$ cat src/rtl/blink_pkg.sv
// Shared types and sizing helpers for the blink_tx LED pattern driver.
package blink_pkg;

  typedef enum logic [1:0] {IDLE, ON, OFF} state_t;

  localparam int DEFAULT_ON_CYCLES  = 4;
  localparam int DEFAULT_OFF_CYCLES = 4;
  localparam int DEFAULT_CNT_W      = 4;

  // Width needed to hold the longer of the two phase lengths.
  function automatic int phase_width(input int on_c, input int off_c);
    int m;
    m = (on_c > off_c) ? on_c : off_c;
    return $clog2(m + 1);
  endfunction

  localparam int PH_W = phase_width(DEFAULT_ON_CYCLES, DEFAULT_OFF_CYCLES);

endpackage

$ cat src/rtl/blink_if.sv
// Request/status bundle between a requester and the blink_tx driver.
interface blink_if
  import blink_pkg::*;
#(
  parameter int CNT_W = DEFAULT_CNT_W
) ();

  logic             req;
  logic [CNT_W-1:0] count;
  logic             led_n;
  logic             busy;
  logic             done;
  logic             dropped;

  modport master (output req, count, input led_n, busy, done, dropped);
  modport slave  (input req, count, output led_n, busy, done, dropped);

endinterface

$ cat src/rtl/blink_timer.sv
// Loadable down-counter; tc is high once the count has reached zero.
module blink_timer
  import blink_pkg::*;
#(
  parameter int W = PH_W
) (
  input  logic         clk,
  input  logic         rst,
  input  logic         load,
  input  logic [W-1:0] load_value,
  output logic         tc
);

  logic [W-1:0] cnt;

  always_ff @(posedge clk) begin
    if (rst) begin
      cnt <= '0;
    end else if (load) begin
      cnt <= load_value;
    end else if (cnt != '0) begin
      cnt <= cnt - W'(1);
    end
  end

  assign tc = (cnt == '0);

endmodule

$ cat src/rtl/blink_tx.sv
// Turns single-cycle requests into N visible blinks on an active-low LED,
// with a one-deep pending-request slot and busy/done/dropped status.
module blink_tx
  import blink_pkg::*;
#(
  parameter int ON_CYCLES  = DEFAULT_ON_CYCLES,
  parameter int OFF_CYCLES = DEFAULT_OFF_CYCLES,
  parameter int CNT_W      = DEFAULT_CNT_W
) (
  input logic   clk,
  input logic   rst,
  blink_if.slave bus
);

  localparam int TW = phase_width(ON_CYCLES, OFF_CYCLES);
  localparam logic [TW-1:0] ON_LOAD  = TW'(ON_CYCLES - 1);
  localparam logic [TW-1:0] OFF_LOAD = TW'(OFF_CYCLES - 1);

  if (ON_CYCLES < 1 || OFF_CYCLES < 1) begin : g_param_check
    $error("blink_tx: ON_CYCLES and OFF_CYCLES must both be at least 1");
  end

  state_t           state_q, state_d;
  logic [CNT_W-1:0] blinks_q, blinks_d;
  logic             slot_valid_q, slot_valid_d;
  logic [CNT_W-1:0] slot_count_q, slot_count_d;
  logic             done_q, done_d;
  logic             dropped_q, dropped_d;
  logic             timer_load;
  logic [TW-1:0]    timer_value;
  logic             timer_tc;
  logic             accept;
  logic             slot_req;

  blink_timer #(.W(TW)) u_timer (
    .clk       (clk),
    .rst       (rst),
    .load      (timer_load),
    .load_value(timer_value),
    .tc        (timer_tc)
  );

  assign accept = bus.req && (bus.count != '0);

  always_comb begin
    state_d      = state_q;
    blinks_d     = blinks_q;
    slot_valid_d = slot_valid_q;
    slot_count_d = slot_count_q;
    done_d       = 1'b0;
    dropped_d    = 1'b0;
    timer_load   = 1'b0;
    timer_value  = '0;
    slot_req     = 1'b0;

    case (state_q)
      IDLE: begin
        if (accept) begin
          state_d     = ON;
          blinks_d    = bus.count;
          timer_load  = 1'b1;
          timer_value = ON_LOAD;
        end
      end
      ON: begin
        slot_req = accept;
        if (timer_tc) begin
          state_d     = OFF;
          timer_load  = 1'b1;
          timer_value = OFF_LOAD;
        end
      end
      OFF: begin
        // Last OFF cycle of the final blink: hand over to the slot or a fresh request.
        if (timer_tc && blinks_q <= CNT_W'(1)) begin
          done_d = 1'b1;
          if (slot_valid_q) begin
            state_d      = ON;
            blinks_d     = slot_count_q;
            timer_load   = 1'b1;
            timer_value  = ON_LOAD;
            slot_valid_d = accept;
            if (accept) begin
              slot_count_d = bus.count;
            end
          end else if (accept) begin
            state_d     = ON;
            blinks_d    = bus.count;
            timer_load  = 1'b1;
            timer_value = ON_LOAD;
          end else begin
            state_d = IDLE;
          end
        end else begin
          slot_req = accept;
          if (timer_tc) begin
            state_d     = ON;
            blinks_d    = blinks_q - CNT_W'(1);
            timer_load  = 1'b1;
            timer_value = ON_LOAD;
          end
        end
      end
      default: begin
        state_d = IDLE;
      end
    endcase

    if (slot_req) begin
      if (!slot_valid_q) begin
        slot_valid_d = 1'b1;
        slot_count_d = bus.count;
      end else begin
        dropped_d = 1'b1;
      end
    end
  end

  always_ff @(posedge clk) begin
    if (rst) begin
      state_q      <= IDLE;
      blinks_q     <= '0;
      slot_valid_q <= 1'b0;
      slot_count_q <= '0;
      done_q       <= 1'b0;
      dropped_q    <= 1'b0;
    end else begin
      state_q      <= state_d;
      blinks_q     <= blinks_d;
      slot_valid_q <= slot_valid_d;
      slot_count_q <= slot_count_d;
      done_q       <= done_d;
      dropped_q    <= dropped_d;
    end
  end

  assign bus.led_n   = (state_q != ON);
  assign bus.busy    = (state_q != IDLE);
  assign bus.done    = done_q;
  assign bus.dropped = dropped_q;

endmodule

$ cat src/flat_wrapper.sv
// flat-port wrapper written by rule: the top's interface ports become plain ports
module blink_tx_flat import blink_pkg::*;
#(
  parameter int ON_CYCLES  = DEFAULT_ON_CYCLES,
  parameter int OFF_CYCLES = DEFAULT_OFF_CYCLES,
  parameter int CNT_W      = DEFAULT_CNT_W
)
  (clk, rst, bus_req, bus_count, bus_led_n, bus_busy, bus_done, bus_dropped);
  blink_if #(.CNT_W(CNT_W)) bus_i ();
  input logic clk;
  input logic rst;
  input wire logic [$bits(bus_i.req)-1:0] bus_req;
  input wire logic [$bits(bus_i.count)-1:0] bus_count;
  output wire logic [$bits(bus_i.led_n)-1:0] bus_led_n;
  output wire logic [$bits(bus_i.busy)-1:0] bus_busy;
  output wire logic [$bits(bus_i.done)-1:0] bus_done;
  output wire logic [$bits(bus_i.dropped)-1:0] bus_dropped;
  assign bus_i.req = bus_req;
  assign bus_i.count = bus_count;
  assign bus_led_n = bus_i.led_n;
  assign bus_busy = bus_i.busy;
  assign bus_done = bus_i.done;
  assign bus_dropped = bus_i.dropped;
  blink_tx #(.ON_CYCLES(ON_CYCLES), .OFF_CYCLES(OFF_CYCLES), .CNT_W(CNT_W)) u_core (.clk(clk), .rst(rst), .bus(bus_i));
endmodule
$ cat config.mk
export PLATFORM = ihp-sg13g2
export DESIGN_NAME = blink_tx_flat
export DESIGN_NICKNAME = d
export VERILOG_FILES = /design/src/rtl/blink_pkg.sv /design/src/rtl/blink_if.sv /design/src/rtl/blink_timer.sv /design/src/rtl/blink_tx.sv /design/src/flat_wrapper.sv
export SDC_FILE = /design/constraint.sdc
export NUM_CORES = 1
export LEC_CHECK = 0
export BUFFER_PORTS_ARGS = -buffer_cell sg13g2_buf_1
export CORE_MARGIN = 20
export CORE_UTILIZATION = 55
export CTS_CLUSTER_SIZE = 6
export DETAILED_ROUTE_END_ITERATION = 8
export GPL_TIMING_DRIVEN = 0
export PLACE_DENSITY = 0.78
export SKIP_LAST_GASP = 1
export SLEW_MARGIN = 0
export SYNTH_ARGS = -nofsm -noshare
export SYNTH_HDL_FRONTEND = slang
export SYNTH_HIERARCHICAL = 1
export SYNTH_SLANG_ARGS = --single-unit
$ cat constraint.sdc
create_clock -name clk -period 3.7 [get_ports clk]
set_clock_uncertainty 0.1 [all_clocks]
set_input_delay 0.74 -clock clk [delete_from_list [all_inputs] [get_ports clk]]
set_output_delay 0.74 -clock clk [all_outputs]
set_load 0.005 [all_outputs]
$ cat ihp-sg13g2_excerpts/config.mk
# Some lines of ihp-sg13g2/config.mk
# The design's config.mk overrides what is set with ?=.
export DONT_USE_CELLS += \
sg13g2_lgcp_1 \
sg13g2_sighold \
sg13g2_slgcp_1 \
sg13g2_dfrbp_2
export CORE_MARGIN ?= 17.5
export PLACE_DENSITY ?= 0.65
export MIN_ROUTING_LAYER    ?= Metal2
export MAX_ROUTING_LAYER    ?= Metal5
$ cat ihp-sg13g2_excerpts/tech.lef
# Some lines of ihp-sg13g2/lef/sg13g2_tech.lef
LAYER Metal1
  TYPE ROUTING ;
  DIRECTION HORIZONTAL ;
  PITCH 0.42 ;
  WIDTH 0.16 ;
END Metal1
LAYER Metal2
  TYPE ROUTING ;
  DIRECTION VERTICAL ;
  PITCH 0.48 ;
  WIDTH 0.20 ;
END Metal2
LAYER Metal3
  TYPE ROUTING ;
  DIRECTION HORIZONTAL ;
  PITCH 0.42 ;
  WIDTH 0.20 ;
END Metal3
LAYER Metal4
  TYPE ROUTING ;
  DIRECTION VERTICAL ;
  PITCH 0.48 ;
  WIDTH 0.20 ;
END Metal4
LAYER Metal5
  TYPE ROUTING ;
  DIRECTION HORIZONTAL ;
  PITCH 0.42 ;
  WIDTH 0.20 ;
END Metal5
# Some lines of ihp-sg13g2/lef/sg13g2_stdcell.lef
SITE CoreSite
  CLASS CORE ;
  SIZE 0.48 BY 3.78 ;
END CoreSite
$ cat ihp-sg13g2_excerpts/setRC.tcl
# Some lines of ihp-sg13g2/setRC.tcl
# Resistance in kohm and capacitance in pF, per um of wire. Final timing uses extracted values instead.
set_layer_rc -layer Metal2 -resistance 2.53519E-03 -capacitance 1.69121E-04
set_layer_rc -layer Metal3 -resistance 1.54329E-03 -capacitance 1.82832E-04
set_layer_rc -layer Metal4 -resistance 6.31424E-04 -capacitance 1.66454E-04
set_layer_rc -layer Metal5 -resistance 6.84051E-04 -capacitance 8.57431E-05
set_wire_rc -signal -resistance 2.07259E-03 -capacitance 1.73072E-04
set_wire_rc -clock -resistance 2.48603E-03 -capacitance 1.44812E-04
$ cat ihp-sg13g2_excerpts/cells.lib
/* Excerpt of the cell library that the flow read, with its values unchanged. Cells: for some kinds
   of gate, the type with the most total area after synthesis (run 1). It also covers part of the
   worst setup path after layout (run 1). Some of that path's arcs have their delay table, in full.
   Further tables are examples, with their first few index points only. Other cells, attributes and
   tables are omitted. */
/* ihp-sg13g2/lib/sg13g2_stdcell_typ_1p20V_25C.lib */
library (sg13g2_stdcell_typ_1p20V_25C) {
  delay_model : table_lookup;
  capacitive_load_unit (1,pf);
  leakage_power_unit : "1pW";
  time_unit : "1ns";
  voltage_unit : "1V";
  input_threshold_pct_fall : 50;
  input_threshold_pct_rise : 50;
  nom_temperature : 25;
  nom_voltage : 1.2;
  output_threshold_pct_fall : 50;
  output_threshold_pct_rise : 50;
  slew_lower_threshold_pct_fall : 20;
  slew_lower_threshold_pct_rise : 20;
  slew_upper_threshold_pct_fall : 80;
  slew_upper_threshold_pct_rise : 80;
  operating_conditions (sg13g2_stdcell_typ_1p20V_25C) {
    process : 1;
    temperature : 25;
    voltage : 1.2;
  }
  lu_table_template (TIMING_DELAY_7x7ds1) {
    variable_1 : input_net_transition;
    variable_2 : total_output_net_capacitance;
  }
  power_lut_template (passive_POWER_7x1ds1) {
    variable_1 : input_transition_time;
  }
  cell (sg13g2_a21oi_1) {
    area : 9.072;
    cell_leakage_power : 114.477;
    pin (Y) {
      direction : "output";
      function : "!((A1*A2)+B1)";
      max_capacitance : 0.3;
    }
    pin (A1) {
      direction : "input";
      capacitance : 0.00301392;
    }
    pin (A2) {
      direction : "input";
      capacitance : 0.00304949;
    }
    pin (B1) {
      direction : "input";
      capacitance : 0.00287829;
    }
  }
  cell (sg13g2_buf_1) {
    area : 7.2576;
    pin (X) {
      direction : "output";
      function : "A";
      max_capacitance : 0.3;
      timing () {
        related_pin : "A";
        timing_sense : positive_unate;
        timing_type : combinational;
        cell_rise (TIMING_DELAY_7x7ds1) {
          index_1 ("0.0186, 0.0966, 0.174, 0.3294, 0.6408, 1.263, 2.5074");
          index_2 ("0.001, 0.0234, 0.039, 0.0648, 0.108, 0.18, 0.3");
          values ( \
            "0.0497009, 0.115315, 0.158891, 0.230819, 0.350969, 0.551218, 0.884669", \
            "0.0829743, 0.149228, 0.192875, 0.26469, 0.385024, 0.585176, 0.91895", \
            "0.103788, 0.170779, 0.214343, 0.286279, 0.406452, 0.606907, 0.940268", \
            "0.132908, 0.202704, 0.246186, 0.317797, 0.437829, 0.63809, 0.971759", \
            "0.172056, 0.249008, 0.292117, 0.363637, 0.483223, 0.683356, 1.01661", \
            "0.224761, 0.315172, 0.358203, 0.429152, 0.5489, 0.747993, 1.08054", \
            "0.295565, 0.406667, 0.45348, 0.525325, 0.64542, 0.845755, 1.1786" \
          );
        }
      }
    }
    pin (A) {
      direction : "input";
      capacitance : 0.00226339;
    }
  }
  cell (sg13g2_dfrbpq_1) {
    area : 48.9888;
    cell_leakage_power : 510.516;
    pin (Q) {
      direction : "output";
      function : "IQ";
      max_capacitance : 0.3;
    }
    pin (CLK) {
      direction : "input";
      capacitance : 0.00276968;
      internal_power () {
        rise_power (passive_POWER_7x1ds1) {
          index_1 ("0.0186, 0.0966");
          values ( \
            "0.0110468, 0.0106605" \
          );
        }
      }
    }
    pin (D) {
      direction : "input";
      capacitance : 0.00141962;
    }
    pin (RESET_B) {
      direction : "input";
      capacitance : 0.00508666;
    }
    ff (IQ,IQN) {
      clear : "RESET_B'";
      clocked_on : "CLK";
      next_state : "D";
    }
  }
  cell (sg13g2_nor4_2) {
    area : 21.7728;
    pin (Y) {
      direction : "output";
      function : "!(A+B+C+D)";
      max_capacitance : 0.6;
      timing () {
        related_pin : "B";
        timing_sense : negative_unate;
        timing_type : combinational;
        cell_fall (TIMING_DELAY_7x7ds1) {
          index_1 ("0.0186, 0.0966, 0.174, 0.3294, 0.6408, 1.263, 2.5074");
          index_2 ("0.001, 0.0468, 0.078, 0.1296, 0.216, 0.36, 0.6");
          values ( \
            "0.028477, 0.0832335, 0.11843, 0.176094, 0.272404, 0.431911, 0.697676", \
            "0.0602531, 0.130685, 0.167733, 0.226123, 0.322255, 0.481884, 0.747761", \
            "0.0791979, 0.167678, 0.210402, 0.273212, 0.371287, 0.531, 0.796715", \
            "0.105038, 0.224296, 0.277721, 0.353079, 0.462054, 0.627337, 0.894079", \
            "0.139301, 0.306882, 0.380003, 0.477887, 0.613132, 0.804053, 1.08736", \
            "0.180676, 0.422339, 0.525654, 0.660661, 0.842852, 1.08615, 1.4235", \
            "0.22512, 0.567489, 0.719899, 0.916902, 1.16986, 1.50646, 1.94619" \
          );
        }
      }
    }
    pin (A) {
      direction : "input";
      capacitance : 0.00575888;
    }
    pin (B) {
      direction : "input";
      capacitance : 0.00571716;
    }
    pin (C) {
      direction : "input";
      capacitance : 0.00567206;
    }
    pin (D) {
      direction : "input";
      capacitance : 0.00553397;
    }
  }
  cell (sg13g2_o21ai_1) {
    area : 9.072;
    cell_leakage_power : 126.64;
    pin (Y) {
      direction : "output";
      function : "!((A1+A2)*B1)";
      max_capacitance : 0.3;
      timing () {
        related_pin : "A2";
        timing_sense : negative_unate;
        timing_type : combinational;
        cell_rise (TIMING_DELAY_7x7ds1) {
          index_1 ("0.0186, 0.0966, 0.174, 0.3294, 0.6408, 1.263, 2.5074");
          index_2 ("0.001, 0.0234, 0.039, 0.0648, 0.108, 0.18, 0.3");
          values ( \
            "0.0584838, 0.216364, 0.323736, 0.501108, 0.797254, 1.29094, 2.11355", \
            "0.0878974, 0.251992, 0.359716, 0.537206, 0.834034, 1.32767, 2.1505", \
            "0.108542, 0.286795, 0.394957, 0.572486, 0.869307, 1.3633, 2.186", \
            "0.138326, 0.351492, 0.466028, 0.646014, 0.942668, 1.43697, 2.25916", \
            "0.182284, 0.454787, 0.590403, 0.787454, 1.09313, 1.58775, 2.4096", \
            "0.246029, 0.602823, 0.773941, 1.01491, 1.36082, 1.8818, 2.7062", \
            "0.341258, 0.812032, 1.03885, 1.34698, 1.78162, 2.39048, 3.28783" \
          );
        }
      }
    }
    pin (A1) {
      direction : "input";
      capacitance : 0.00337155;
    }
    pin (A2) {
      direction : "input";
      capacitance : 0.0033406;
    }
    pin (B1) {
      direction : "input";
      capacitance : 0.00320963;
    }
  }
}
* After elaboration in Yosys (flattened, before gate mapping)
Cells that the tools add are included.
** Operators by class
- Bitwise gates (word level) :: 2
- Magnitude comparators :: 1
- Muxes and demuxes :: 39
- Eq/ne operators :: 6
- $add $sub $neg :: 2
- Reductions and logical operators :: 13
** Operators by type and width (number)
- 4-bit two-way mux :: 10
- 2-bit two-way mux :: 9
- 1-bit two-way mux :: 13
- 3-bit case mux with 3 select lines :: 1
- 4-bit case mux with 2 select lines :: 1
- 3-bit two-way mux :: 2
- 2-bit by 1-bit inequality test with 1-bit output, second input constant :: 3
- 2-bit case mux with 3 select lines :: 1
- 2-bit nonzero test :: 3
- 4-bit by 1-bit less-or-equal comparator with 1-bit output, second input constant :: 1
- 4-bit nonzero test :: 1
- 2-bit OR reduction :: 2
- 4-bit by 1-bit subtractor with 4-bit output, second input constant :: 1
- 3-bit logical NOT :: 1
- 3-bit by 1-bit inequality test with 1-bit output, second input constant :: 1
- 1-bit case mux with 3 select lines :: 1
- 3-bit AND reduction :: 1
- 3-bit nonzero test :: 1
- 3-bit by 1-bit subtractor with 3-bit output, second input constant :: 1
- 2-bit by 1-bit == test with 1-bit output, second input constant :: 1
- 2-bit == test, second input constant :: 1
- 1-bit logical AND :: 2
- 2-bit logical NOT :: 1
- 1-bit NOT :: 2
- other kinds (2) :: 2
** Storage, ports and cells
- Bits in registers :: 16
- Output and inout bits :: 4
- Logic and storage cells :: 70
- Bits of input ports :: 7

* Depth between registers and ports, before layout
Gate-level depths: netlist (run 1).
- Depth in word-level cells :: 8
- Depth in mapped cells :: 9

* Hierarchy
Netlist (run 1), hierarchy kept.
** By module, submodules not included
- blink_tx :: cells each 138, seq. area each 636.9 um2, area an instance 1866.9 um2, instances 1
- blink_timer :: cells each 18, seq. area each 147.0 um2, area an instance 274.0 um2, instances 1

* Least setup slack after synthesis (run 1)
Ideal clock, no wire load.
- Path type :: input -> register
- From :: input bus_count[3]
- To :: register u_core.u_timer.cnt[2]
- Buffers on the path :: 1
- Arrival time :: 1.585 ns
- Required time :: 3.481 ns
- Stages on the path :: 8
- Path slack :: 1.896 ns
- Setup time :: 0.119 ns
- Path through :: nor4_2 > nand2b_1 > buf_4 > nor2_1 > o21ai_1 > o21ai_1 > o21ai_1 > nor2b_1
** Between the ends
- Longest elaborated chain between the ends :: 7
** RTL lines
- start, declared :: line flat_wrapper.sv:13 : input wire logic [$bits(bus_i.count)-1:0] bus_count;
- 4-bit nonzero test * :: line blink_tx.sv:43 : assign accept = bus.req && (bus.count != '0);
- 1-bit logical AND * :: line blink_tx.sv:43
- 1-bit two-way mux * :: line blink_tx.sv:58, blink_tx.sv:86
- 1-bit two-way mux :: line blink_tx.sv:77 : if (slot_valid_q) begin
- 1-bit two-way mux :: line blink_tx.sv:75 : if (timer_tc && blinks_q <= CNT_W'(1)) begin
- 1-bit case mux with 3 select lines * :: line blink_tx.sv:56 : case (state_q)
- named net u_core.timer_load :: line blink_tx.sv:29 : logic timer_load;
- 3-bit two-way mux / 2-bit nonzero test (equally long branches)
- end signal, assigned :: line blink_timer.sv:20 : cnt <= load_value;
- end signal, assigned :: line blink_timer.sv:22 : cnt <= cnt - W'(1);
- end, declared :: line blink_timer.sv:14 : logic [W-1:0] cnt;
The timed path passes the listed nets; every way through them passes the cells marked *.
A chain may end at the register's enable or synchronous reset.

* Worst setup path in the final report (run 1)
- From :: input bus_count[0]
- To :: register u_core.u_timer.cnt[1]
The elaborated chain is that of the path after synthesis.

* Use of the excerpt's cells after synthesis (run 1)
** Instances and area
- dfrbpq_1 :: number 16, total area 783.8 um2
- o21ai_1 :: number 19, total area 172.4 um2
- a21oi_1 :: number 15, total area 136.1 um2
- nor4_2 :: number 1, total area 21.8 um2
- buf_1 :: number 1, total area 7.3 um2
- types not in the excerpt (27) :: number 104, total area 1019.6 um2
- total :: number 156, total area 2140.9 um2

* Slew, load and delay along the final worst setup path (run 1)
With extracted wires. A load is pins plus wire; the timer also models wire resistance, so a delay can differ from the table's value at that load.
** Launch
- Path type :: input -> register
- Input arrival :: 0.7400 ns
** Arcs
- buf_1 :: pins A to X, edge in and out rise to rise, wire delay to the input 0.0000 ns, input slew 0.0001 ns, load capacitance 0.0292 pF, cell delay 0.1230 ns, arrival at the output 0.8630 ns
- nor4_2 :: pins B to Y, edge in and out rise to fall, wire delay to the input 0.0005 ns, input slew 0.1245 ns, load capacitance 0.0033 pF, cell delay 0.0710 ns, arrival at the output 0.9345 ns
- nand2b_1 :: pins A_N to Y, edge in and out fall to fall, wire delay to the input 0.0000 ns, input slew 0.0430 ns, load capacitance 0.0044 pF, cell delay 0.0874 ns, arrival at the output 1.0219 ns
- buf_4 :: pins A to X, edge in and out fall to fall, wire delay to the input 0.0000 ns, input slew 0.0422 ns, load capacitance 0.0104 pF, cell delay 0.0803 ns, arrival at the output 1.1022 ns
- buf_1 :: pins A to X, edge in and out fall to fall, wire delay to the input 0.0001 ns, input slew 0.0237 ns, load capacitance 0.0400 pF, cell delay 0.1466 ns, arrival at the output 1.2489 ns
- nor2_1 :: pins B to Y, edge in and out fall to rise, wire delay to the input 0.0012 ns, input slew 0.1288 ns, load capacitance 0.0133 pF, cell delay 0.1480 ns, arrival at the output 1.3980 ns
- a21oi_1 :: pins B1 to Y, edge in and out rise to fall, wire delay to the input 0.0002 ns, input slew 0.1379 ns, load capacitance 0.0038 pF, cell delay 0.0615 ns, arrival at the output 1.4597 ns
- o21ai_1 :: pins A2 to Y, edge in and out fall to rise, wire delay to the input 0.0000 ns, input slew 0.0848 ns, load capacitance 0.0321 pF, cell delay 0.3064 ns, arrival at the output 1.7661 ns
- a21oi_1 :: pins B1 to Y, edge in and out rise to fall, wire delay to the input 0.0006 ns, input slew 0.3391 ns, load capacitance 0.0062 pF, cell delay 0.1030 ns, arrival at the output 1.8696 ns
- a221oi_1 :: pins B2 to Y, edge in and out fall to rise, wire delay to the input 0.0001 ns, input slew 0.0926 ns, load capacitance 0.0044 pF, cell delay 0.1655 ns, arrival at the output 2.0352 ns
** End of the path
- Arrival time :: 2.0352 ns
- Required time :: 3.6391 ns
- Path slack :: 1.6039 ns

==> summary.md, run 1 <==
| Metric | Value |
|---|---|
| Core footprint | `approximately 0.0035 mm2` |
| Routed WL per cell | `19.4 um` |
| P&R area growth vs syn | `12.6%` |
| R2R setup slack | `between 1.5 and 2 ns` |
| Setup CP Type | `input port to flip-flop` |
| Reg clk slew, reported paths | `0.05 ns` |
| CP startpoint | `bus_count[0]` |
| Pwr Density | `roughly 290 mW/mm2` |
| Max-fanout violation count | `0` |
| Post-CTS setup buffers | `0` |
| I/O Buffers | `10` |
| ANT nets after route | `0` |
| # rows | `15` |
| Maximum clock frequency | `477 MHz` |
| Full die area | `0.0105 mm2` |
| Clock buffer depth | `2` |
| Setup TNS | `0 ns` |
| Ys Warns | `5` |
| 1st-pass router iterations | `4` |
| Remaining Overflow, GRT | `0` |
| Smallest hold slack | `roughly 0.25 ns` |
| Share of layout cells above drive strength 1 | `between 10% and 20%` |
| Worst path slowest cell | `o21ai_1` |
| Final HPWL DP | `between 2000 and 3000 um` |
| DR vias | `about 1200` |
| Dpl cell area | `between 0.002 and 0.0025 mm2` |
| CP Data Required Time | `between 3 and 4 ns` |
| Post-synthesis sequential element count | `16` |
| Place WS | `1.44 ns` |
| RePlAce Congestion | `roughly 0.47` |
| GRT Overall Usage | `around 5.5%` |
| Hold path startpoint | `u_core/u_timer/cnt[2]$_SDFFE_PP0P_` |
| Most frequent cells in the layout | `o21ai_1 (19), buf_1 (18), dfrbpq_1 (16), tiehi (16), a21oi_1 (15)` |
| Worst-Skew Late Latency | `roughly 0.19 ns` |
| Die Y | `just over 100 um` |
| Mux contribution to synthesized area | `2.54%` |
| Pwr Total | `just under 0.7 mW` |
| RSZ-0062 raised after global routing | `no` |
| Compound-gate portion of the synthesized area | `between 10% and 20%` |
| Register area share after synthesis | `a little over a third` |
| ANT cells | `0` |
| Crit path max fanout | `8` |
| Max H-tree Level | `2` |
| Fillers | `~190` |
| CP max stage delay | `0.31 ns` |
| Placed Cells | `187` |
| Max-cap violations | `0` |
| Setup ws final | `between 1.5 and 2 ns` |
| Post-Syn Area | `between 0.002 and 0.0025 mm2` |
| Finished Layout Cells | `192` |
| Total Wirelength | `about 3700 um` |
| Largest net degree at the start of global routing | `9` |
| Initial antenna violation count | `0` |
| Ordered cell list for the critical path | `buf_1, nor4_2, nand2b_1, buf_4, buf_1, nor2_1, a21oi_1, o21ai_1, a21oi_1, a221oi_1` |
| Mean Syn Cell Area | `roughly 14 um2` |
| Finished layout cell area | `0.00241 mm2` |
| Core Util, Final | `between 60 and 70%` |
| Max-slew violations | `0` |
| XOR/XNOR share of the synthesized area | `0.678%` |
| Starting Density | `61.0%` |
| CTS-repair resized insts | `0` |
| First-pass GRT wire length | `between 6000 and 7000 um` |
| Final min period | `2.10 ns` |
| Outcome | `completed` |
| CTS Hold Bufs | `0` |
| Post-synthesis simple-gate area fraction | `between 20% and 30%` |
| Tap cells | `0` |
| Crit end category | `flip-flop` |
| Startpoint Class | `input port` |
| Initial DRC Count | `just over 100` |
| Setup violators final | `0` |
| Top Ports | `11` |
| Worst R2R Start | `u_core/u_timer/cnt[0]$_SDFFE_PP0P_` |
| Root Driver | `buf_2` |
| Syn Inst Count | `between 150 and 200` |
| Slew Limit Headroom | `a little under nine tenths` |
| CTS tree | `built` |
| Vias/cell | `6.05` |
| Commonest non-fill, non-tap cell in the layout | `o21ai_1` |
| Maximum vdd ir drop | `0.00182 V` |
| Ys flop type | `dfrbpq_1` |
| Clock sinks | `16` |
| Leakage Power | `between 70 and 80 nW` |
| Worst Path Arrival | `about 2.0 ns` |
| Die width | `a little over 100 um` |
| Period utilisation layout | `a little under three fifths` |
| NumNets Final | `201` |
| Final hold vios | `0` |
| Vias in the first global route | `~1200` |
| Slew @ Worst Pin | `approximately 0.37 ns` |
| DRC Markers | `0` |
| Main combinational cell family by area after synthesis | `simple AND/OR/NAND/NOR gates` |
| TritonCTS buffer count | `5` |
| Count of cell types in the netlist | `32` |
| Min-delay worst type | `flip-flop to flip-flop` |
Yosys cell counts, drive strengths merged (2+ instances only):
| cell | count | area [um2] |
|---|---|---|
| or2 | 2 | 21.8 |
| a21o | 2 | 25.4 |
| and2 | 2 | 18.1 |
| nor2b | 7 | 63.5 |
| nor3 | 7 | 63.5 |
| tiehi | 2 | 14.5 |
| nand2b | 3 | 32.7 |
| a21oi | 15 | 136 |
| nand2 | 14 | 105 |
| buf | 9 | 125 |
| or4 | 4 | 58.1 |
| a221oi | 5 | 72.6 |
| nand3 | 12 | 109 |
| o21ai | 19 | 172 |
| inv | 14 | 78.0 |
| mux2 | 3 | 54.4 |
| nor2 | 8 | 61.7 |
| dfrbpq | 16 | 784 |
| a22oi | 2 | 21.7 |
| nor4 | 6 | 76.2 |
registers in the layout, summed over array words and instances (netlist names):
| register | count |
|---|---|
| u_core/u_timer/cnt | 3 |
| u_core/bus.dropped | 1 |
| u_core/state_q | 2 |
| u_core/blinks_q | 4 |
| u_core/slot_count_q | 4 |
| u_core/bus.done | 1 |
| u_core/slot_valid_q | 1 |
worst max-delay path: cells and delay by family:
| kind | cells | cell delay (ns) |
|---|---|---|
| AOI/OAI and AO/OA | 4 | 0.64 |
| buffers and inverters | 3 | 0.35 |
| and+or+nand+nor | 3 | 0.31 |
worst paths after layout:
path	endpoint	cells after the start
worst max register to register	u_core/u_timer/cnt[1]$_SDFFE_PP0P_	8
worst max-delay path	u_core/u_timer/cnt[1]$_SDFFE_PP0P_	10
worst min register to register	u_core/u_timer/cnt[1]$_SDFFE_PP0P_	2
worst min-delay path	u_core/u_timer/cnt[1]$_SDFFE_PP0P_	2
cells by family (layout without fill, tap and decap cells):
| family | after synthesis | after routing |
|---|---|---|
| other | 3 | 17 |
| flip-flops | 16 | 16 |
| buffers and inverters | 23 | 45 |
| XOR/XNOR | 1 | 1 |
| AO/OA/AOI/OAI | 43 | 43 |
| multiplexers | 3 | 3 |
| AND/OR/NAND/NOR | 67 | 67 |
layer usage:
metal   vias up  GRT usage (%)  wire length (um)
Metal2      502           13.9              1920
Metal1      619              -                 -
Metal5        -              0                21
Metal4        2          0.274               167
Metal3       39           8.48              1610
cell type report:
class / instances / area [um2] / share of cell area, %
inverter: 14 / 78.0 / 3.24
sequential: 16 / 784 / 32.5
tie: 17 / 123 / 5.12
clock buffer: 5 / 45.4 / 1.88
buffer: 9 / 125 / 5.19
timing repair buffer: 17 / 123 / 5.12
multi-input combinational: 114 / 1130 / 47.0
power by group:
part / switching [mW] / internal (mW) / total (mW)
Combinational: 0.166 / 0.128 / 0.294
Sequential: 0.0313 / 0.303 / 0.335
Clock: 0.0377 / 0.0267 / 0.0644
No activity file was read; power rests on OpenSTA's default activity.
==> inputs of run 2 (changes only) <==
--- a/config.mk
+++ b/config.mk
@@ -7,11 +7,11 @@
 export LEC_CHECK = 0
 export BUFFER_PORTS_ARGS = -buffer_cell sg13g2_buf_1
 export CORE_MARGIN = 20
-export CORE_UTILIZATION = 55
+export CORE_UTILIZATION = 54
 export CTS_CLUSTER_SIZE = 6
 export DETAILED_ROUTE_END_ITERATION = 8
 export GPL_TIMING_DRIVEN = 0
-export PLACE_DENSITY = 0.78
+export PLACE_DENSITY = 0.8
 export SKIP_LAST_GASP = 1
 export SLEW_MARGIN = 0
 export SYNTH_ARGS = -nofsm -noshare
==> constraint.sdc (replaced) <==
create_clock -name clk -period 1.9 [get_ports clk]
set_clock_uncertainty 0.1 [all_clocks]
set_input_delay 0.38 -clock clk [delete_from_list [all_inputs] [get_ports clk]]
set_output_delay 0.38 -clock clk [all_outputs]
set_load 0.005 [all_outputs]
==> summary.md, run 2 (synthesis results as in run 1) <==
| Metric | Value |
|---|---|
| RSZ-0062 raised after global routing | `no` |
| Max-cap violations | `0 (unchanged)` |
| Crit end category | `flip-flop` |
| Pwr Total | `1.35 mW (+95%)` |
| NumNets Final | `201 (unchanged)` |
| Die width | `103 um (+0.56%)` |
| Min-delay worst type | `flip-flop to flip-flop` |
| CP max stage delay | `0.20 ns (-0.11 ns)` |
| Crit path max fanout | `8 (unchanged)` |
| Slew @ Worst Pin | `0.325 ns (-0.0448 ns)` |
| Clock sinks | `16 (unchanged)` |
| Seq. cell area | `784 um2 (unchanged)` |
| GRT Overall Usage | `5.25% (-0.23 points)` |
| Design internal power | `0.893 mW (+95%)` |
| Startpoint Class | `input port` |
| Worst path most repeated cell | `o21ai_1` |
| RePlAce Congestion | `0.502 (+5.8%)` |
| TritonCTS buffer count | `5 (unchanged)` |
| # rows | `15 (unchanged)` |
| Commonest non-fill, non-tap cell in the layout | `o21ai_1` |
| Total Wirelength | `3820 um (+2.6%)` |
| Vias/cell | `6.25 (+3.3%)` |
| Initial DRC Count | `117 (+14%)` |
| Maximum vdd ir drop | `0.00774 V (+330%)` |
| Switching share of total power | `33.8% (-0.13 points)` |
| ANT nets after route | `0 (unchanged)` |
| Remaining Overflow, GRT | `0 (unchanged)` |
| Final min period | `between 1.5 and 2 ns` |
| Max-fanout violation count | `0 (unchanged)` |
| Setup violators final | `0 (unchanged)` |
| Starting Density | `60.5% (-0.47 points)` |
| Max-slew violations | `0 (unchanged)` |
| Setup CP Type | `input port to flip-flop` |
| Setup ws final | `0.161 ns (-1.44 ns)` |
| Pwr Density | `558 mW/mm2 (+94%)` |
| DRC Markers | `0 (unchanged)` |
| Worst-Skew Late Latency | `0.19 ns (about the same)` |
| Leakage Power | `79.0 nW (+0.65%)` |
| I/O Buffers | `10 (unchanged)` |
| Full die area | `0.0106 mm2 (+1.1%)` |
| Worst path slowest cell | `o21ai_1` |
| Maximum clock frequency | `roughly 580 MHz` |
| Tap cells | `0 (unchanged)` |
| Routed WL per cell | `19.9 um (+2.6%)` |
| CTS tree | `built` |
| Max H-tree Level | `2 (unchanged)` |
| 1st-pass router iterations | `4 (unchanged)` |
| Largest net degree at the start of global routing | `9 (unchanged)` |
| Initial antenna violation count | `0 (unchanged)` |
| Slew Limit Headroom | `87.0% (+1.8 points)` |
| Clock buffer depth | `2 (unchanged)` |
| DR vias | `1200 (+3.3%)` |
| Reg clk slew, reported paths | `0.04 ns (about the same)` |
| Die Y | `103 um (+0.56%)` |
| Top Ports | `11 (unchanged)` |
| Final hold vios | `0 (unchanged)` |
| ANT cells | `0 (unchanged)` |
| Final HPWL DP | `2960 um (+3.8%)` |
| Logic pwr share | `42.5% (about the same)` |
| Root Driver | `buf_2` |
| CP Data Required Time | `1.85 ns (-1.79 ns)` |
| Sequential share of power | `48.2% (about the same)` |
| Outcome | `completed` |
| Worst Path Arrival | `1.69 ns (-0.35 ns)` |
| First-pass GRT wire length | `6360 um (-2.6%)` |
| Biggest registers after layout | `u_core/blinks_q (4), u_core/slot_count_q (4), u_core/u_timer/cnt (3)` |
| P&R area growth vs syn | `13.0%` |
| Power share of the clock group | `9.3% (about the same)` |
| Share of layout cells above drive strength 1 | `10.9% (+0.52 points)` |
| Vias in the first global route | `1149 (-0.35%)` |
| Multi-input logic area | `0.00114 mm2 (+0.64%)` |
| Fillers | `186 (+0.54%)` |
| Ordered cell list for the critical path | `buf_1, nor4_2, nand2b_1, buf_4, buf_1, nor2_1, o21ai_1, o21ai_1, o21ai_1, nor2b_1` |
| Period utilisation layout | `91.5%` |
| P_sw | `0.456 mW (+94%)` |
| Place WS | `-0.00413 ns (-1.44 ns)` |
| CTS Hold Bufs | `0 (unchanged)` |
| Core footprint | `0.00354 mm2 (+0.78%)` |
| Most frequent cells in the layout | `o21ai_1 (19), buf_1 (18), dfrbpq_1 (16), tiehi (16), a21oi_1 (15)` |
[run 2: cell types whose count changed in the layout (fill, tap and decap cells not counted)]
cell    previous run  this run
nor3_2             0         1
nor3_1             7         6
[run 2: cell type report]
class / count / area share, %
inverters: 14 / 3.23
multi-input cells: 114 / 47.1
repair buffers: 17 / 5.10
clock buffers: 5 / 1.88
flip-flops and latches: 16 / 32.4
tie cells: 17 / 5.10
plain buffers: 9 / 5.18
[run 2: critical path, delay by kind of cell]
family / cells / cell delay, ns
and+or+nand+nor: 4 / 0.46
AOI/OAI and AO/OA: 3 / 0.48
buffers and inverters: 3 / 0.37
[run 2: worst paths after layout]
path	from	cells after the start	slack (ns)	end
worst min-delay path	u_core/u_timer/cnt[2]$_SDFFE_PP0P_	2	0.26	u_core/u_timer/cnt[1]$_SDFFE_PP0P_
worst min register to register	u_core/u_timer/cnt[2]$_SDFFE_PP0P_	2	0.26	u_core/u_timer/cnt[1]$_SDFFE_PP0P_
worst max register to register	u_core/u_timer/cnt[0]$_SDFFE_PP0P_	8	0.24	u_core/u_timer/cnt[2]$_SDFFE_PP0P_
worst max-delay path	bus_count[0]	10	0.16	u_core/u_timer/cnt[2]$_SDFFE_PP0P_
[run 2: power groups by stage]
stage,logic (mW),clock network [mW],registers (mW)
2_1_floorplan,0.457,0,0.638
3_3_place_gp,0.538,0,0.653
3_5_place_dp,0.562,0,0.656
4_1_cts,0.566,0.128,0.649
5_1_grt,0.639,0.141,0.660
6_report,0.574,0.125,0.651
[run 2: through the flow]
| step | setup TNS, ns | hold WS (ns) | std cells | instance area [um2] | util [%] |
|---|---|---|---|---|---|
| finish | 0 | 0.257 | 192 | 2420 | 68.4 |
| global route | 0 | 0.275 | 192 | 2420 | 68.4 |
| CTS | 0 | 0.246 | 192 | 2410 | 68.2 |
| detailed placement | -0.00413 | 0.232 | 187 | 2370 | 66.9 |
| global placement | 0 | 0.214 | 180 | 2320 | 65.4 |
| floorplan | 0 | 0.196 | 170 | 2240 | - |
[run 2: routing by layer]
| layer | vias to the layer above | track usage (%) | share of wire, % | wire (um) |
|---|---|---|---|---|
| Metal5 | - | 0 | 0.76 | 29 |
| Metal2 | 540 | 13.1 | 49 | 1870 |
| Metal1 | 615 | - | - | - |
| Metal4 | 3 | 0 | 4.5 | 170 |
| Metal3 | 42 | 8.48 | 46 | 1750 |
[run 2: timing repair]
action	CTS	global route
resized for setup	0	1
setup buffers	0	0
endpoints found under the setup margin	0	3
==> inputs of run 3 (changes only) <==
--- a/config.mk
+++ b/config.mk
@@ -7,11 +7,11 @@
 export LEC_CHECK = 0
 export BUFFER_PORTS_ARGS = -buffer_cell sg13g2_buf_1
 export CORE_MARGIN = 20
-export CORE_UTILIZATION = 54
+export CORE_UTILIZATION = 55
 export CTS_CLUSTER_SIZE = 6
 export DETAILED_ROUTE_END_ITERATION = 8
 export GPL_TIMING_DRIVEN = 0
-export PLACE_DENSITY = 0.8
+export PLACE_DENSITY = 0.78
 export SKIP_LAST_GASP = 1
 export SLEW_MARGIN = 0
 export SYNTH_ARGS = -nofsm -noshare
==> constraint.sdc (replaced) <==
create_clock -name clk -period 1.85 [get_ports clk]
set_clock_uncertainty 0.1 [all_clocks]
set_input_delay 0.37 -clock clk [delete_from_list [all_inputs] [get_ports clk]]
set_output_delay 0.37 -clock clk [all_outputs]
set_load 0.005 [all_outputs]
==> summary.md, run 3 (synthesis results as in run 1) <==
| Metric | Value |
|---|---|
| GRT Overall Usage | `5.48% (+0.23 points)` |
| Core footprint | `0.00351 mm2 (-0.77%)` |
| Place WS | `-0.0435 ns (-0.0393 ns)` |
| Pwr Total | `1.39 mW (+3.0%)` |
| Root Driver | `buf_2` |
| Setup CP Type | `input port to flip-flop` |
| First-pass GRT wire length | `6540 um (+2.7%)` |
| Commonest non-fill, non-tap cell in the layout | `o21ai_1` |
| Maximum vdd ir drop | `0.00364 V (-53%)` |
| Min-delay worst type | `flip-flop to flip-flop` |
| Clock buffer depth | `2 (unchanged)` |
| Worst-Skew Late Latency | `0.19 ns (about the same)` |
| Worst path slowest cell | `o21ai_1` |
| Reg clk slew, reported paths | `0.05 ns (about the same)` |
| Slew @ Worst Pin | `0.340 ns (+0.0149 ns)` |
| Seq. cell area | `784 um2 (unchanged)` |
| Final min period | `around 1.7 ns` |
| Setup violators final | `0 (unchanged)` |
| Share of layout cells above drive strength 1 | `10.9% (unchanged)` |
| CP Data Required Time | `1.81 ns (-0.04 ns)` |
| 1st-pass router iterations | `4 (unchanged)` |
| CP Buf/Inv Count | `3 (unchanged)` |
| Period utilisation layout | `92.5%` |
| TritonCTS buffer count | `5 (unchanged)` |
| RePlAce Congestion | `0.474 (-5.5%)` |
| ANT nets after route | `0 (unchanged)` |
| Leakage Power | `78.2 nW (-1.0%)` |
| CP max stage delay | `0.21 ns (about the same)` |
| Worst Path Arrival | `1.68 ns (about the same)` |
| Full die area | `0.0105 mm2 (-1.1%)` |
| NumNets Final | `201 (unchanged)` |
| Initial antenna violation count | `0 (unchanged)` |
| Routed WL per cell | `19.3 um (-3.0%)` |
| Fillers | `185 (-0.54%)` |
| Largest net degree at the start of global routing | `9 (unchanged)` |
| DRC Markers | `0 (unchanged)` |
| Routed Metal2 length | `1900 um (+1.5%)` |
| Setup ws final | `0.139 ns (-0.0221 ns)` |
| ANT cells | `0 (unchanged)` |
| Final hold vios | `0 (unchanged)` |
| Biggest registers after layout | `u_core/blinks_q (4), u_core/slot_count_q (4), u_core/u_timer/cnt (3)` |
| Crit path max fanout | `8 (unchanged)` |
| CTS tree | `built` |
| Die width | `102 um (-0.56%)` |
| Die Y | `102 um (-0.56%)` |
| Remaining Overflow, GRT | `0 (unchanged)` |
| Total Wirelength | `3700 um (-3.0%)` |
| DR vias | `1168 (-2.7%)` |
| P&R area growth vs syn | `13.0% (unchanged)` |
| Pwr Density | `575 mW/mm2 (+3.0%)` |
| Slew Limit Headroom | `86.4% (-0.59 points)` |
| Metal4 Wirelength | `190 um (+12%)` |
| Max-cap violations | `0 (unchanged)` |
| Starting Density | `61.0% (+0.47 points)` |
| CP top delay family | `compound AO/OA/AOI/OAI gates` |
| Maximum clock frequency | `about 580 MHz` |
| Initial DRC Count | `75 (-36%)` |
| Max H-tree Level | `2 (unchanged)` |
| Outcome | `completed` |
| RSZ-0062 raised after global routing | `no` |
| Tap cells | `0 (unchanged)` |
| Multi-input logic area | `0.00114 mm2 (unchanged)` |
| Ordered cell list for the critical path | `buf_1, nor4_2, nand2b_1, buf_4, buf_1, nor2_1, o21ai_1, o21ai_1, o21ai_1, nor2b_1` |
| Clock sinks | `16 (unchanged)` |
| Smallest hold slack | `0.259 ns (+0.00234 ns)` |
| Setup TNS | `0 ns (unchanged)` |
| Most frequent cells in the layout | `o21ai_1 (19), buf_1 (18), dfrbpq_1 (16), tiehi (16), a21oi_1 (15)` |
| Worst path most repeated cell | `o21ai_1` |
| Metal3 Wirelength | `1620 um (-7.6%)` |
| Max-fanout violation count | `0 (unchanged)` |
| Vias in the first global route | `1153 (+0.35%)` |
| # rows | `15 (unchanged)` |
| Final HPWL DP | `2850 um (-3.7%)` |
| Top Ports | `11 (unchanged)` |
| Vias/cell | `6.08 (-2.7%)` |
| Crit end category | `flip-flop` |
| I/O Buffers | `10 (unchanged)` |
| Startpoint Class | `input port` |
| Max-slew violations | `0 (unchanged)` |
## run 3: worst register-to-register path, delay by kind of cell (launching register included)
family	cells	stage delay (ns)
compound gates	3	0.46
flops	1	0.22
simple gates	5	0.77
## run 3: power breakdown
part           switching, mW  internal [mW]  total, mW
logic                  0.334          0.258      0.591
registers             0.0633          0.606      0.670
clock network         0.0751         0.0534      0.129
## run 3: worst paths after layout
| check | startpoint | endpoint | slack, ns | cells past startpoint |
|---|---|---|---|---|
| setup reg to reg | u_core/u_timer/cnt[0]$_SDFFE_PP0P_ | u_core/u_timer/cnt[2]$_SDFFE_PP0P_ | 0.17 | 8 |
| hold / removal | u_core/u_timer/cnt[2]$_SDFFE_PP0P_ | u_core/u_timer/cnt[1]$_SDFFE_PP0P_ | 0.26 | 2 |
| hold reg to reg | u_core/u_timer/cnt[2]$_SDFFE_PP0P_ | u_core/u_timer/cnt[1]$_SDFFE_PP0P_ | 0.26 | 2 |
| setup / recovery | bus_count[0] | u_core/u_timer/cnt[2]$_SDFFE_PP0P_ | 0.14 | 10 |
## run 3: metrics by stage
step,util (%),cell area [um2],cells
after floorplan,-,2240,170
after global placement,65.9,2320,180
after detailed placement,67.4,2370,187
after CTS,68.7,2410,192
after global routing,68.9,2420,192
final,68.9,2420,192
## run 3: per-layer routing
layer	track usage (%)	share of wire, %	vias up
Metal2	13.9	51	508
Metal3	8.48	44	42
Metal5	0	0	-
Metal1	-	-	618
Metal4	0.274	5.1	0
## run 3: timing repair
item | CTS | global route
hold buffers | 0 | 0
setup endpoints to repair | 0 | 3
resized for setup | 0 | 1
setup buffers | 0 | 0
## run 3: layout make-up
type | instances | area share (%)
inverters | 14 | 3.23
multi-input cells | 114 | 47.1
repair buffers | 17 | 5.10
clock buffers | 5 | 1.88
plain buffers | 9 | 5.18
tie cells | 17 | 5.10
flip-flops and latches | 16 | 32.4
